==> config.mk <==
export PLATFORM = ihp-sg13g2
export DESIGN_NAME = ps2_rx
export DESIGN_NICKNAME = d
export VERILOG_FILES = /design/src/rtl/ps2_pkg.sv /design/src/rtl/ps2_sync_edge.sv /design/src/rtl/ps2_rx.sv
export SDC_FILE = /design/constraint.sdc
export NUM_CORES = 1
export LEC_CHECK = 0
export BUFFER_PORTS_ARGS = -buffer_cell sg13g2_buf_1
export CORE_ASPECT_RATIO = 1.25
export CORE_MARGIN = 20
export CORE_UTILIZATION = 50
export CTS_BUF_LIST = sg13g2_buf_8 sg13g2_buf_16
export DETAILED_ROUTE_END_ITERATION = 6
export PLACE_DENSITY = 0.71
export SLEW_MARGIN = 25
export SYNTH_ARGS = -nofsm -noshare
export SYNTH_HDL_FRONTEND = slang
export SYNTH_SLANG_ARGS = --single-unit
==> constraint.sdc <==
create_clock -name clk -period 2.1 [get_ports clk]
set_clock_uncertainty 0.2 [all_clocks]
set_input_delay 0 -clock clk [delete_from_list [all_inputs] [get_ports clk]]
set_output_delay 0 -clock clk [all_outputs]
set_load 0.005 [all_outputs]
==> src/rtl/ps2_pkg.sv <==
// Shared types and constants for the PS/2 host receiver.
package ps2_pkg;

    typedef enum logic [1:0] {
        IDLE,
        DATA,
        PARITY,
        STOP
    } ps2_state_e;

    localparam int unsigned FRAME_DATA_BITS = 8;
    localparam int unsigned BIT_CNT_W       = $clog2(FRAME_DATA_BITS);
    localparam logic        START_BIT       = 1'b0;
    localparam logic        STOP_BIT        = 1'b1;

    // Odd parity: data bits plus parity bit must hold an odd number of ones.
    function automatic logic odd_parity_ok(input logic [FRAME_DATA_BITS-1:0] data,
                                           input logic                       par);
        return ^{data, par};
    endfunction

endpackage

==> src/rtl/ps2_sync_edge.sv <==
// Line synchroniser and falling-edge strobe for the PS/2 clock/data pair.
// Optional glitch filter on the line clock when PS2_RX_FILTER_EN is defined.
module ps2_sync_edge #(
    parameter int unsigned FILTER_LEN = 8
) (
    input  logic clk_i,
    input  logic rst_i,
    input  logic ps2_clk_i,
    input  logic ps2_dat_i,
    output logic edge_o,
    output logic dat_o
);

    logic [1:0] clk_sync_q;
    logic [1:0] dat_sync_q;
    logic       level;
    logic       level_prev_q;
    logic       edge_q;
    logic       dat_q;

`ifdef PS2_RX_FILTER_EN
    localparam int unsigned CW = $clog2(FILTER_LEN + 1);

    logic [CW-1:0] flt_cnt_q, flt_cnt_d;
    logic          flt_q, flt_d;

    // Level follows the synced clock only after FILTER_LEN consecutive differing samples.
    always_comb begin
        flt_d     = flt_q;
        flt_cnt_d = '0;
        if (clk_sync_q[1] != flt_q) begin
            if (flt_cnt_q == CW'(FILTER_LEN - 1)) begin
                flt_d = clk_sync_q[1];
            end else begin
                flt_cnt_d = flt_cnt_q + 1'b1;
            end
        end
    end

    always_ff @(posedge clk_i or posedge rst_i) begin
        if (rst_i) begin
            flt_q     <= 1'b1;
            flt_cnt_q <= '0;
        end else begin
            flt_q     <= flt_d;
            flt_cnt_q <= flt_cnt_d;
        end
    end

    assign level = flt_q;
`else
    logic unused_filter_len;
    assign unused_filter_len = (FILTER_LEN == 0);
    assign level             = clk_sync_q[1];
`endif

    always_ff @(posedge clk_i or posedge rst_i) begin
        if (rst_i) begin
            clk_sync_q   <= '1;
            dat_sync_q   <= '1;
            level_prev_q <= 1'b1;
            edge_q       <= 1'b0;
            dat_q        <= 1'b1;
        end else begin
            clk_sync_q   <= {clk_sync_q[0], ps2_clk_i};
            dat_sync_q   <= {dat_sync_q[0], ps2_dat_i};
            level_prev_q <= level;
            edge_q       <= level_prev_q & ~level;
            dat_q        <= dat_sync_q[1];
        end
    end

    assign edge_o = edge_q;
    assign dat_o  = dat_q;

endmodule

==> src/rtl/ps2_rx.sv <==
// PS/2 host-side receiver: deframes start/8 data/odd parity/stop into a
// valid/ready byte port with one-cycle error pulses. Option: PS2_RX_FILTER_EN.
module ps2_rx
    import ps2_pkg::*;
#(
    parameter int unsigned TIMEOUT_CYCLES = 100000,
    parameter int unsigned FILTER_LEN     = 8
) (
    input  logic       clk,
    input  logic       rst,
    input  logic       ps2_clk,
    input  logic       ps2_dat,
    output logic [7:0] rx_data,
    output logic       rx_valid,
    input  logic       rx_ready,
    output logic       err_parity,
    output logic       err_frame,
    output logic       err_timeout,
    output logic       overrun
);

    localparam int unsigned          TW       = $clog2(TIMEOUT_CYCLES + 1);
    localparam logic [TW-1:0]        TMO_MAX  = TW'(TIMEOUT_CYCLES);
    localparam logic [BIT_CNT_W-1:0] LAST_BIT = BIT_CNT_W'(FRAME_DATA_BITS - 1);

    // Reset asserts immediately but releases on a clock edge.
    logic rst_meta_q, rst_int_q;

    always_ff @(posedge clk or posedge rst) begin
        if (rst) begin
            rst_meta_q <= 1'b1;
            rst_int_q  <= 1'b1;
        end else begin
            rst_meta_q <= 1'b0;
            rst_int_q  <= rst_meta_q;
        end
    end

    logic line_edge;
    logic line_dat;

    ps2_sync_edge #(
        .FILTER_LEN(FILTER_LEN)
    ) u_sync_edge (
        .clk_i    (clk),
        .rst_i    (rst_int_q),
        .ps2_clk_i(ps2_clk),
        .ps2_dat_i(ps2_dat),
        .edge_o   (line_edge),
        .dat_o    (line_dat)
    );

    ps2_state_e                 state_q, state_d;
    logic [BIT_CNT_W-1:0]       bit_cnt_q, bit_cnt_d;
    logic [FRAME_DATA_BITS-1:0] shift_q, shift_d;
    logic                       par_q, par_d;
    logic [TW-1:0]              tmo_q, tmo_d;
    logic [7:0]                 data_q, data_d;
    logic                       valid_q, valid_d;
    logic                       perr_q, perr_d;
    logic                       ferr_q, ferr_d;
    logic                       terr_q, terr_d;
    logic                       ovr_q, ovr_d;
    logic                       good;

    always_comb begin
        state_d   = state_q;
        bit_cnt_d = bit_cnt_q;
        shift_d   = shift_q;
        par_d     = par_q;
        tmo_d     = tmo_q;
        data_d    = data_q;
        valid_d   = valid_q;
        perr_d    = 1'b0;
        ferr_d    = 1'b0;
        terr_d    = 1'b0;
        ovr_d     = 1'b0;
        good      = 1'b0;

        if (valid_q && rx_ready) begin
            valid_d = 1'b0;
        end

        if (state_q == IDLE || line_edge) begin
            tmo_d = '0;
        end else if (tmo_q != TMO_MAX) begin
            tmo_d = tmo_q + 1'b1;
        end

        case (state_q)
            IDLE: begin
                if (line_edge && line_dat == START_BIT) begin
                    state_d   = DATA;
                    bit_cnt_d = '0;
                end
            end
            DATA: begin
                if (line_edge) begin
                    shift_d = {line_dat, shift_q[FRAME_DATA_BITS-1:1]};
                    if (bit_cnt_q == LAST_BIT) begin
                        state_d = PARITY;
                    end else begin
                        bit_cnt_d = bit_cnt_q + 1'b1;
                    end
                end
            end
            PARITY: begin
                if (line_edge) begin
                    par_d   = line_dat;
                    state_d = STOP;
                end
            end
            STOP: begin
                if (line_edge) begin
                    state_d = IDLE;
                    if (line_dat != STOP_BIT) begin
                        ferr_d = 1'b1;
                    end else if (!odd_parity_ok(shift_q, par_q)) begin
                        perr_d = 1'b1;
                    end else begin
                        good = 1'b1;
                    end
                end
            end
            default: state_d = IDLE;
        endcase

        // Abort the partial frame once the gap since the last edge reaches the limit.
        if (state_q != IDLE && !line_edge && tmo_d == TMO_MAX) begin
            state_d = IDLE;
            terr_d  = 1'b1;
            tmo_d   = '0;
        end

        if (good) begin
            if (!valid_q || rx_ready) begin
                data_d  = shift_q;
                valid_d = 1'b1;
            end else begin
                ovr_d = 1'b1;
            end
        end
    end

    always_ff @(posedge clk or posedge rst_int_q) begin
        if (rst_int_q) begin
            state_q   <= IDLE;
            bit_cnt_q <= '0;
            shift_q   <= '0;
            par_q     <= 1'b0;
            tmo_q     <= '0;
            data_q    <= '0;
            valid_q   <= 1'b0;
            perr_q    <= 1'b0;
            ferr_q    <= 1'b0;
            terr_q    <= 1'b0;
            ovr_q     <= 1'b0;
        end else begin
            state_q   <= state_d;
            bit_cnt_q <= bit_cnt_d;
            shift_q   <= shift_d;
            par_q     <= par_d;
            tmo_q     <= tmo_d;
            data_q    <= data_d;
            valid_q   <= valid_d;
            perr_q    <= perr_d;
            ferr_q    <= ferr_d;
            terr_q    <= terr_d;
            ovr_q     <= ovr_d;
        end
    end

    assign rx_data     = data_q;
    assign rx_valid    = valid_q;
    assign err_parity  = perr_q;
    assign err_frame   = ferr_q;
    assign err_timeout = terr_q;
    assign overrun     = ovr_q;

endmodule

==> impl_metrics.tcl, run 1 <==
set metrics [dict create \
    path_max_fanout 7 \
    cts_sinks 53 \
    slew_viol_final 0 \
    grt_pass1_wl_um 10100 \
    core_area_mm2 0.00857 \
    required_ns 1.92 \
    cts_resized 0 \
    grt_overflow 0 \
    worst_pin_slew_ns 0.483 \
    fanout_violations 0 \
    drc 0 \
    synth.distinct_cells 32 \
    n_tap_cell 0 \
    syn_nets 234 \
    start_util 0.521 \
    timing.final.crit_share 0.919 \
    ctsRootBufferMaster "buf_8" \
    worst_setup_path_start_kind "flip-flop" \
    dieArea_mm2 0.0181 \
    routed_wire_length_per_instance_um 22.3 \
    yosysMostFrequentCell "dfrbpq_1" \
    status "finished clean" \
    drt_wl_total_um 6140 \
    via_per_inst 6.10 \
    drive_above_1_share 0.0509 \
    area_growth_pct 12.2 \
    clk_pin_slew_worst_paths_ns 0.03 \
    path_class "reg2reg" \
    setup-tns-final_ns 0 \
    grt_setup_unrepaired "false" \
    rows 27 \
    relSlewSlack 0.807 \
    hpwl_um 4560 \
    ant_nets 0 \
    io_pins 18 \
    via_count 1677 \
    end_kind "flip-flop" \
    timing.fmax_mhz 518 \
    clk_latency_ns 0.17 \
    ys_seq_area_frac 0.581 \
    finalNetCount 279 \
    report.final.setup_viol 0 \
    grt_max_degree 9 \
    drtIter0Drc 51 \
    synth_area_leader_cell "dfrbpq_1" \
    synth-main-ff-cell "dfrbpq_1" \
    place_congestion 0.468 \
    syn_area_mm2 0.00447 \
    syn_area_per_cell_um2 19.5 \
    first_pass_iters 4 \
    clock_path_buffers 2 \
    numCtsBuffers 9 \
    n_antenna_cell 0 \
    yosys_register_bits 53 \
    placed_cell_area_mm2 0.00464 \
    synth_cells 229 \
    cap_viol_max_count 0 \
    htreeDepth 3 \
    grtUsageTotal 0.0497 \
    final_cell_area_mm2 0.00502 \
    yosys_warnings 1 \
    synth_common_cells "53 x dfrbpq_1, 19 x nand2_1, 18 x mux2_1, 17 x nor2_1" \
    port-buffer-count 17 \
    hold_viol_final 0 \
    die_height_um 146 \
    synth.top_cell.area_share 0.581 \
    antenna_found_initial 0 \
    ir_drop_uv 4020 \
    synth_area_leaders "dfrbpq_1 58%, mux2_1 7.3%, xnor2_1 4.5%" \
    finalCriticalPeriod_ns 1.93 \
    hp-class "reg2reg" \
    power_density_mw_per_mm2 577 \
    chipWidth_um 125 \
    grt_pass1_vias 1671 \
    cts_tree "done" \
    cp.arrival_ns 1.75 \
    p_leak_nw 248 \
]
==> worst paths after layout <==
path	start	end	slack, ns	cells past startpoint
setup / recovery	tmo_q[4]	tmo_q[5]	0.17	5
hold / removal	u_sync_edge.clk_sync_q[1]	u_sync_edge.level_prev_q	0.006	0
setup reg to reg	tmo_q[4]	tmo_q[5]	0.17	5
hold reg to reg	u_sync_edge.clk_sync_q[1]	u_sync_edge.level_prev_q	0.006	0
max in group asynchronous	rst_int_q	tmo_q[13]	1.05	2
min in group asynchronous	rst_int_q	bit_cnt_q[1]	0.16	0
==> where the power goes <==
group / switching, W / internal (W) / total, W
registers: 0.000119 / 0.00165 / 0.00177
logic: 0.000273 / 0.000306 / 0.000579
clock network: 0.000230 / 0.000319 / 0.000550
==> worst max-delay path, stage by stage, from the launching register on <==
cell and delay [ns]:
dfrbpq_1 0.24, nand4_1 0.32, nor4_1 0.27, mux2_2 0.24, a221oi_1 0.32, a221oi_1 0.19
==> sequential cells by signal, indices dropped and copies added, names as in the netlist, 2 cells and up <==
signal and flops:
tmo_q 17, bit_cnt_q 3, shift_q 8, u_sync_edge.dat_sync_q 2, state_q 2, u_sync_edge.clk_sync_q 2, rx_data 8
==> what timing repair did <==
action,4_1_cts,5_1_grt
endpoints found under the hold margin,10,0
setup endpoints to repair,0,2
setup buffers,0,1
hold buffers,8,0
==> metal layers <==
layer   track usage  vias up  wire length (um)  share of wire
Metal5            0        -                 0              0
Metal3       0.0721       16              2520           0.41
Metal2        0.134      739              3530           0.58
Metal4            0        0                87          0.014
Metal1            -      922                 -              -
==> layout make-up <==
class	count	area, um^2
clock buffer	9	212
clock inverter	3	16.3
fill	458	3560
inverter	14	76.2
multi-input combinational	155	1740
sequential	53	2600
tie	1	7.26
timing repair buffer	40	370
==> kinds of logic (layout without fill, tap and decap cells) <==
| logic type | Yosys count | after routing | share of synthesized area |
|---|---|---|---|
| xor gates and xnor gates | 20 | 20 | 0.0650 |
| DFF | 53 | 53 | 0.581 |
| and+or+nand+nor | 89 | 89 | 0.185 |
| buffers and inverters | 20 | 66 | 0.0288 |
| muxes | 19 | 19 | 0.0775 |
| AOI/OAI and AO/OA | 27 | 27 | 0.0613 |
| other | 1 | 1 | 0.00162 |
==> cell usage in the layout, fill, tap and decap left out, types with 3 or more instances in the layout <==
cell type	n
nand2b_1	7
nor3_1	7
xnor2_1	14
nor2b_1	6
nand2_1	19
mux2_1	18
buf_1	31
xor2_1	6
inv_1	17
and2_1	3
nor2_1	17
nor4_1	5
nand4_1	5
nand3_1	7
a221oi_1	4
o21ai_1	9
a21oi_1	11
dfrbpq_1	53
buf_8	9
dlygate4sd3_1	8
==> stage by stage <==
stage / instances / util / setup slack [ns] / hold slack [ns] / power (W)
final: 275 / 0.585 / 0.170 / 0.00552 / 0.00289
after global routing: 275 / 0.585 / 0.00540 / 0.0172 / 0.00303
after CTS: 274 / 0.583 / 0.143 / 0.00992 / 0.00293
after detailed placement: 254 / 0.541 / 0.150 / -0.0916 / 0.00236
after global placement: 254 / 0.541 / 0.286 / -0.0935 / 0.00234
after floorplan: 229 / - / 0.473 / -0.149 / 0.00222
No activity file was read; power rests on OpenSTA's default activity.
==> inputs of run 2 (changes only) <==
--- a/config.mk
+++ b/config.mk
@@ -12,6 +12,7 @@
 export CTS_BUF_LIST = sg13g2_buf_8 sg13g2_buf_16
 export DETAILED_ROUTE_END_ITERATION = 6
 export PLACE_DENSITY = 0.71
+export REMOVE_ABC_BUFFERS = 1
 export SLEW_MARGIN = 25
 export SYNTH_ARGS = -nofsm -noshare
 export SYNTH_HDL_FRONTEND = slang
==> run 2 against run 1 <==
The flow now finishes with violations (hold timing). Clock power is essentially flat. Largest cell class unchanged. Clock-buffer cell count is the same. Via count shrank 0.18%. Non-clock buffer count shrank 4. Final area shrank 0.90%. Critical path type unchanged. Die area is the same.
==> impl_metrics.tcl, run 2 (synthesis results as in run 1) <==
set metrics [dict create \
    n_antenna_cell 0 \
    finalCriticalPeriod_ns 1.95 \
    cts_sinks 53 \
    p_leak_nw 253 \
    drtIter0Drc 120 \
    rows 27 \
    via_per_inst 6.18 \
    cp_slowest_stage_delay_ns 0.31 \
    via_count 1674 \
    final_cell_mix "53 x dfrbpq_1, 29 x buf_1, 19 x nand2_1" \
    hp-class "reg2reg" \
    antenna_found_initial 0 \
    place_ws_ns 0.173 \
    report.final.setup_viol 0 \
    cp_cell_sequence "nand4_1 > nor4_1 > mux2_2 > a221oi_1 > a221oi_1" \
    io_pins 18 \
    path_class "reg2reg" \
    dieArea_mm2 0.0181 \
    finalPower_w 0.00289 \
    worst_setup_path_start_kind "flip-flop" \
    setup_ws_ns 0.154 \
    grt_setup_unrepaired "false" \
    grt_pass1_wl_um 10300 \
    cap_viol_max_count 0 \
    ir_drop_uv 6870 \
    ctsRootBufferMaster "buf_8" \
    cp.arrival_ns 1.77 \
    regMostFlops "tmo_q" \
    status "finished, violations left" \
    chipWidth_um 125 \
    hpwl_um 4630 \
    clock_path_buffers 2 \
    timing.final.crit_share 0.927 \
    cts_tree "done" \
    hold_viol_final 1 \
    place_congestion 0.473 \
    violations "hold timing" \
    grt_pass1_vias 1622 \
    drive_above_1_share 0.0480 \
    grtUsageTotal 0.0507 \
    start_util 0.521 \
    final_common_cell "dfrbpq_1" \
    clk_latency_ns 0.17 \
    clk_pin_slew_worst_paths_ns 0.03 \
    htreeDepth 3 \
    finalNetCount 275 \
    die_height_um 146 \
    core_area_mm2 0.00857 \
    grt_overflow 0 \
    largest_reg_flops 17 \
    crit_top_cell "a221oi_1" \
    required_ns 1.92 \
    n_tap_cell 0 \
    path_max_fanout 8 \
    grt_max_degree 9 \
    setup-tns-final_ns 0 \
    cts_resized 0 \
    fin_util 0.580 \
    power_density_mw_per_mm2 581 \
    slew_viol_final 0 \
    relSlewSlack 0.816 \
    port-buffer-count 17 \
    timing.fmax_mhz 514 \
    fanout_violations 0 \
    first_pass_iters 4 \
    drt_wl_total_um 6240 \
    end_kind "flip-flop" \
    whs_ns -0.00144 \
    cp_slowest_cell "nand4_1" \
    routed_wire_length_per_instance_um 23.0 \
    drc 0 \
    worst_pin_slew_ns 0.462 \
    numCtsBuffers 9 \
    ant_nets 0 \
    area_growth_pct 11.2 \
]
[run 2: cell types whose count changed in the layout (fill, tap and decap cells not counted), sizes merged]
cell	before	now
buf	41	38
dlygate4sd3	8	7
[run 2: worst paths after layout]
check                                          start                         to  slack [ns]  cells after the start
setup / recovery                            tmo_q[0]                   tmo_q[5]        0.15                      5
hold / removal             u_sync_edge.clk_sync_q[0]  u_sync_edge.clk_sync_q[1]      -0.001                      0
setup reg to reg                            tmo_q[0]                   tmo_q[5]        0.15                      5
hold reg to reg            u_sync_edge.clk_sync_q[0]  u_sync_edge.clk_sync_q[1]      -0.001                      0
max in group asynchronous                  rst_int_q                   tmo_q[6]        0.94                      2
min in group asynchronous                  rst_int_q   u_sync_edge.level_prev_q        0.22                      0
[run 2: stage by stage]
step / cells / hold slack, ns / area (um^2)
after floorplan: 223 / -0.149 / 4420
after global placement: 252 / -0.0926 / 4630
after detailed placement: 252 / -0.0919 / 4630
after CTS: 271 / 0.00186 / 4970
after global routing: 271 / 0.0105 / 4970
final: 271 / -0.00144 / 4970
[run 2: what timing repair did]
item                      in CTS  in global routing
hold buffers                   7                  0
setup buffers                  0                  0
hold endpoints to repair       9                  0
[run 2: worst max-delay path: cells and delay by family, from the launching register on]
family | cells | cell delay, ns
AND/OR/NAND/NOR | 2 | 0.60
AO/OA/AOI/OAI | 2 | 0.49
flip-flops | 1 | 0.26
multiplexers | 1 | 0.25
[run 2: area by class of cell]
cell class                      instances  area (um^2)
Fill cell                             438         3600
Inverter                               14         76.2
Tie cell                                1         7.26
Clock buffer                            9          212
Clock inverter                          3         16.3
Timing Repair Buffer                   36          325
Sequential cell                        53         2600
Multi-Input combinational cell        155         1740
[run 2: layer usage]
metal	vias to the layer above	GRT usage	wire length [um]
Metal1	912	-	-
Metal2	726	0.145	3500
Metal3	36	0.0674	2470
Metal4	0	0	268
Metal5	-	0	0
[run 2: report_power, final]
part	switching, W	internal (W)	total [W]
sequential	0.000118	0.00165	0.00176
combinational	0.000269	0.000305	0.000573
clock	0.000232	0.000319	0.000552
total	0.000619	0.00227	0.00289
==> inputs of run 3 (changes only) <==
--- a/config.mk
+++ b/config.mk
@@ -8,10 +8,9 @@
 export BUFFER_PORTS_ARGS = -buffer_cell sg13g2_buf_1
 export CORE_ASPECT_RATIO = 1.25
 export CORE_MARGIN = 20
-export CORE_UTILIZATION = 50
+export CORE_UTILIZATION = 23
 export CTS_BUF_LIST = sg13g2_buf_8 sg13g2_buf_16
 export DETAILED_ROUTE_END_ITERATION = 6
-export PLACE_DENSITY = 0.71
 export REMOVE_ABC_BUFFERS = 1
 export SLEW_MARGIN = 25
 export SYNTH_ARGS = -nofsm -noshare
==> run 3 against run 2 <==
The flow now finishes without violations. Utilization fell by 31 points. Power rose by 0.10%. Sequential power barely moved. Critical path depth did not move. Wire length fell by 0.30%. Clock-buffer cell count did not move. Maximum frequency fell by 0.80%. Critical path type unchanged. Largest power group unchanged. Highest routed layer unchanged.
==> impl_metrics.tcl, run 3 (synthesis results as in run 1) <==
set metrics [dict create \
    largest_reg_flops 17 \
    cp.arrival_ns 1.79 \
    setup-tns-final_ns 0 \
    path_class "reg2reg" \
    slew_viol_final 0 \
    grt_pass1_wl_um 9960 \
    relSlewSlack 0.811 \
    finalNetCount 275 \
    die_height_um 196 \
    ctsRootBufferMaster "buf_8" \
    grt_max_degree 9 \
    drt_wl_total_um 6220 \
    routed_wire_length_per_instance_um 22.9 \
    cts_resized 0 \
    drc 0 \
    nFillCells 1250 \
    timing.final.crit_share 0.934 \
    timing.fmax_mhz 510 \
    whs_ns 0.00343 \
    regMostFlops "tmo_q" \
    rows 40 \
    report.final.setup_viol 0 \
    chipWidth_um 165 \
    power_density_mw_per_mm2 581 \
    worst_pin_slew_ns 0.475 \
    grtUsageTotal 0.0269 \
    final_cell_area_mm2 0.00498 \
    final_common_cell "dfrbpq_1" \
    status "finished clean" \
    layout.cells.non_filler 271 \
    cpLargestDelayFamily "simple AND/OR/NAND/NOR gates" \
    grt_overflow 0 \
    grt_pass1_vias 1752 \
    clk_latency_ns 0.17 \
    ant_nets 0 \
    dieArea_mm2 0.0323 \
    final_cell_mix "53 x dfrbpq_1, 28 x buf_1, 19 x nand2_1" \
    placedCellCount 251 \
    worst_setup_path_start_kind "flip-flop" \
    cp_cell_sequence "nand4_1 > nor4_1 > mux2_1 > nor4_2 > a221oi_1" \
    hpwl_um 4650 \
    p_leak_nw 889 \
    area_growth_pct 11.4 \
    cp_slowest_cell "nor4_2" \
    io_pins 18 \
    n_antenna_cell 0 \
    cts_sinks 53 \
    ff2ff_setup_slack_ns 0.14 \
    clk_pin_slew_worst_paths_ns 0.03 \
    hold_viol_final 0 \
    hold_buffers 8 \
    port-buffer-count 17 \
    htreeDepth 3 \
    n_tap_cell 0 \
    hp-class "reg2reg" \
    drive_above_1_share 0.0480 \
    placed_cell_area_mm2 0.00462 \
    clock_path_buffers 2 \
    grt_setup_unrepaired "false" \
    start_util 0.238 \
    drtIter0Drc 57 \
    cp_slowest_stage_delay_ns 0.35 \
    fanout_violations 0 \
    antenna_found_initial 0 \
    path_max_fanout 8 \
    cts_setup_buffers 0 \
    cts_tree "done" \
    core_area_mm2 0.0188 \
    via_per_inst 6.40 \
    via_count 1734 \
    ir_drop_uv 6390 \
    finalCriticalPeriod_ns 1.96 \
    end_kind "flip-flop" \
    crit_buf_inv 0 \
    cap_viol_max_count 0 \
    required_ns 1.92 \
    place_congestion 0.468 \
    first_pass_iters 4 \
    numCtsBuffers 9 \
]
run 3: changes by cell type in the layout (fill, tap and decap cells not counted):
cell,delta
dlygate4sd3_1,+1
buf_1,-1
run 3: power by group:
part           switching [W]  internal (W)
clock network       0.000230      0.000319
logic               0.000269      0.000305
registers           0.000121       0.00165
run 3: path summary, 6_finish.rpt:
check,cells past startpoint,to,from
max in group asynchronous,2,tmo_q[7],rst_int_q
setup reg to reg,5,tmo_q[5],tmo_q[4]
hold / removal,0,u_sync_edge.level_prev_q,u_sync_edge.clk_sync_q[1]
hold reg to reg,0,u_sync_edge.level_prev_q,u_sync_edge.clk_sync_q[1]
setup / recovery,5,tmo_q[5],tmo_q[4]
min in group asynchronous,3,rst_meta_q,rst
run 3: layout make-up:
cell class | count | area, um^2 | area share
Timing Repair Buffer | 36 | 334 | 0.0671
Clock inverter | 3 | 16.3 | 0.00328
Multi-Input combinational cell | 155 | 1740 | 0.349
Tie cell | 1 | 7.26 | 0.00146
Clock buffer | 9 | 212 | 0.0426
Inverter | 14 | 76.2 | 0.0153
Sequential cell | 53 | 2600 | 0.522
run 3: worst register-to-register path: stages (launching register included):
cell	delay, ns
dfrbpq_1	0.25
nand4_1	0.32
nor4_1	0.28
mux2_1	0.25
nor4_2	0.35
a221oi_1	0.16
run 3: stage by stage:
step           worst slack (ns)  power [W]   util
2_1_floorplan             0.399    0.00221      -
3_3_place_gp              0.289    0.00234  0.246
3_5_place_dp              0.140    0.00235  0.246
4_1_cts                   0.143    0.00292  0.265
5_1_grt                  0.0204    0.00303  0.265
6_report                  0.138    0.00289  0.265
run 3: layer usage:
layer / track usage / part of all wire / up-vias / routed length [um]
Metal1: - / - / 920 / -
Metal4: 0 / 0.044 / 0 / 274
Metal5: 0 / 0 / - / 0
Metal3: 0.0437 / 0.44 / 37 / 2760
Metal2: 0.0662 / 0.51 / 777 / 3180
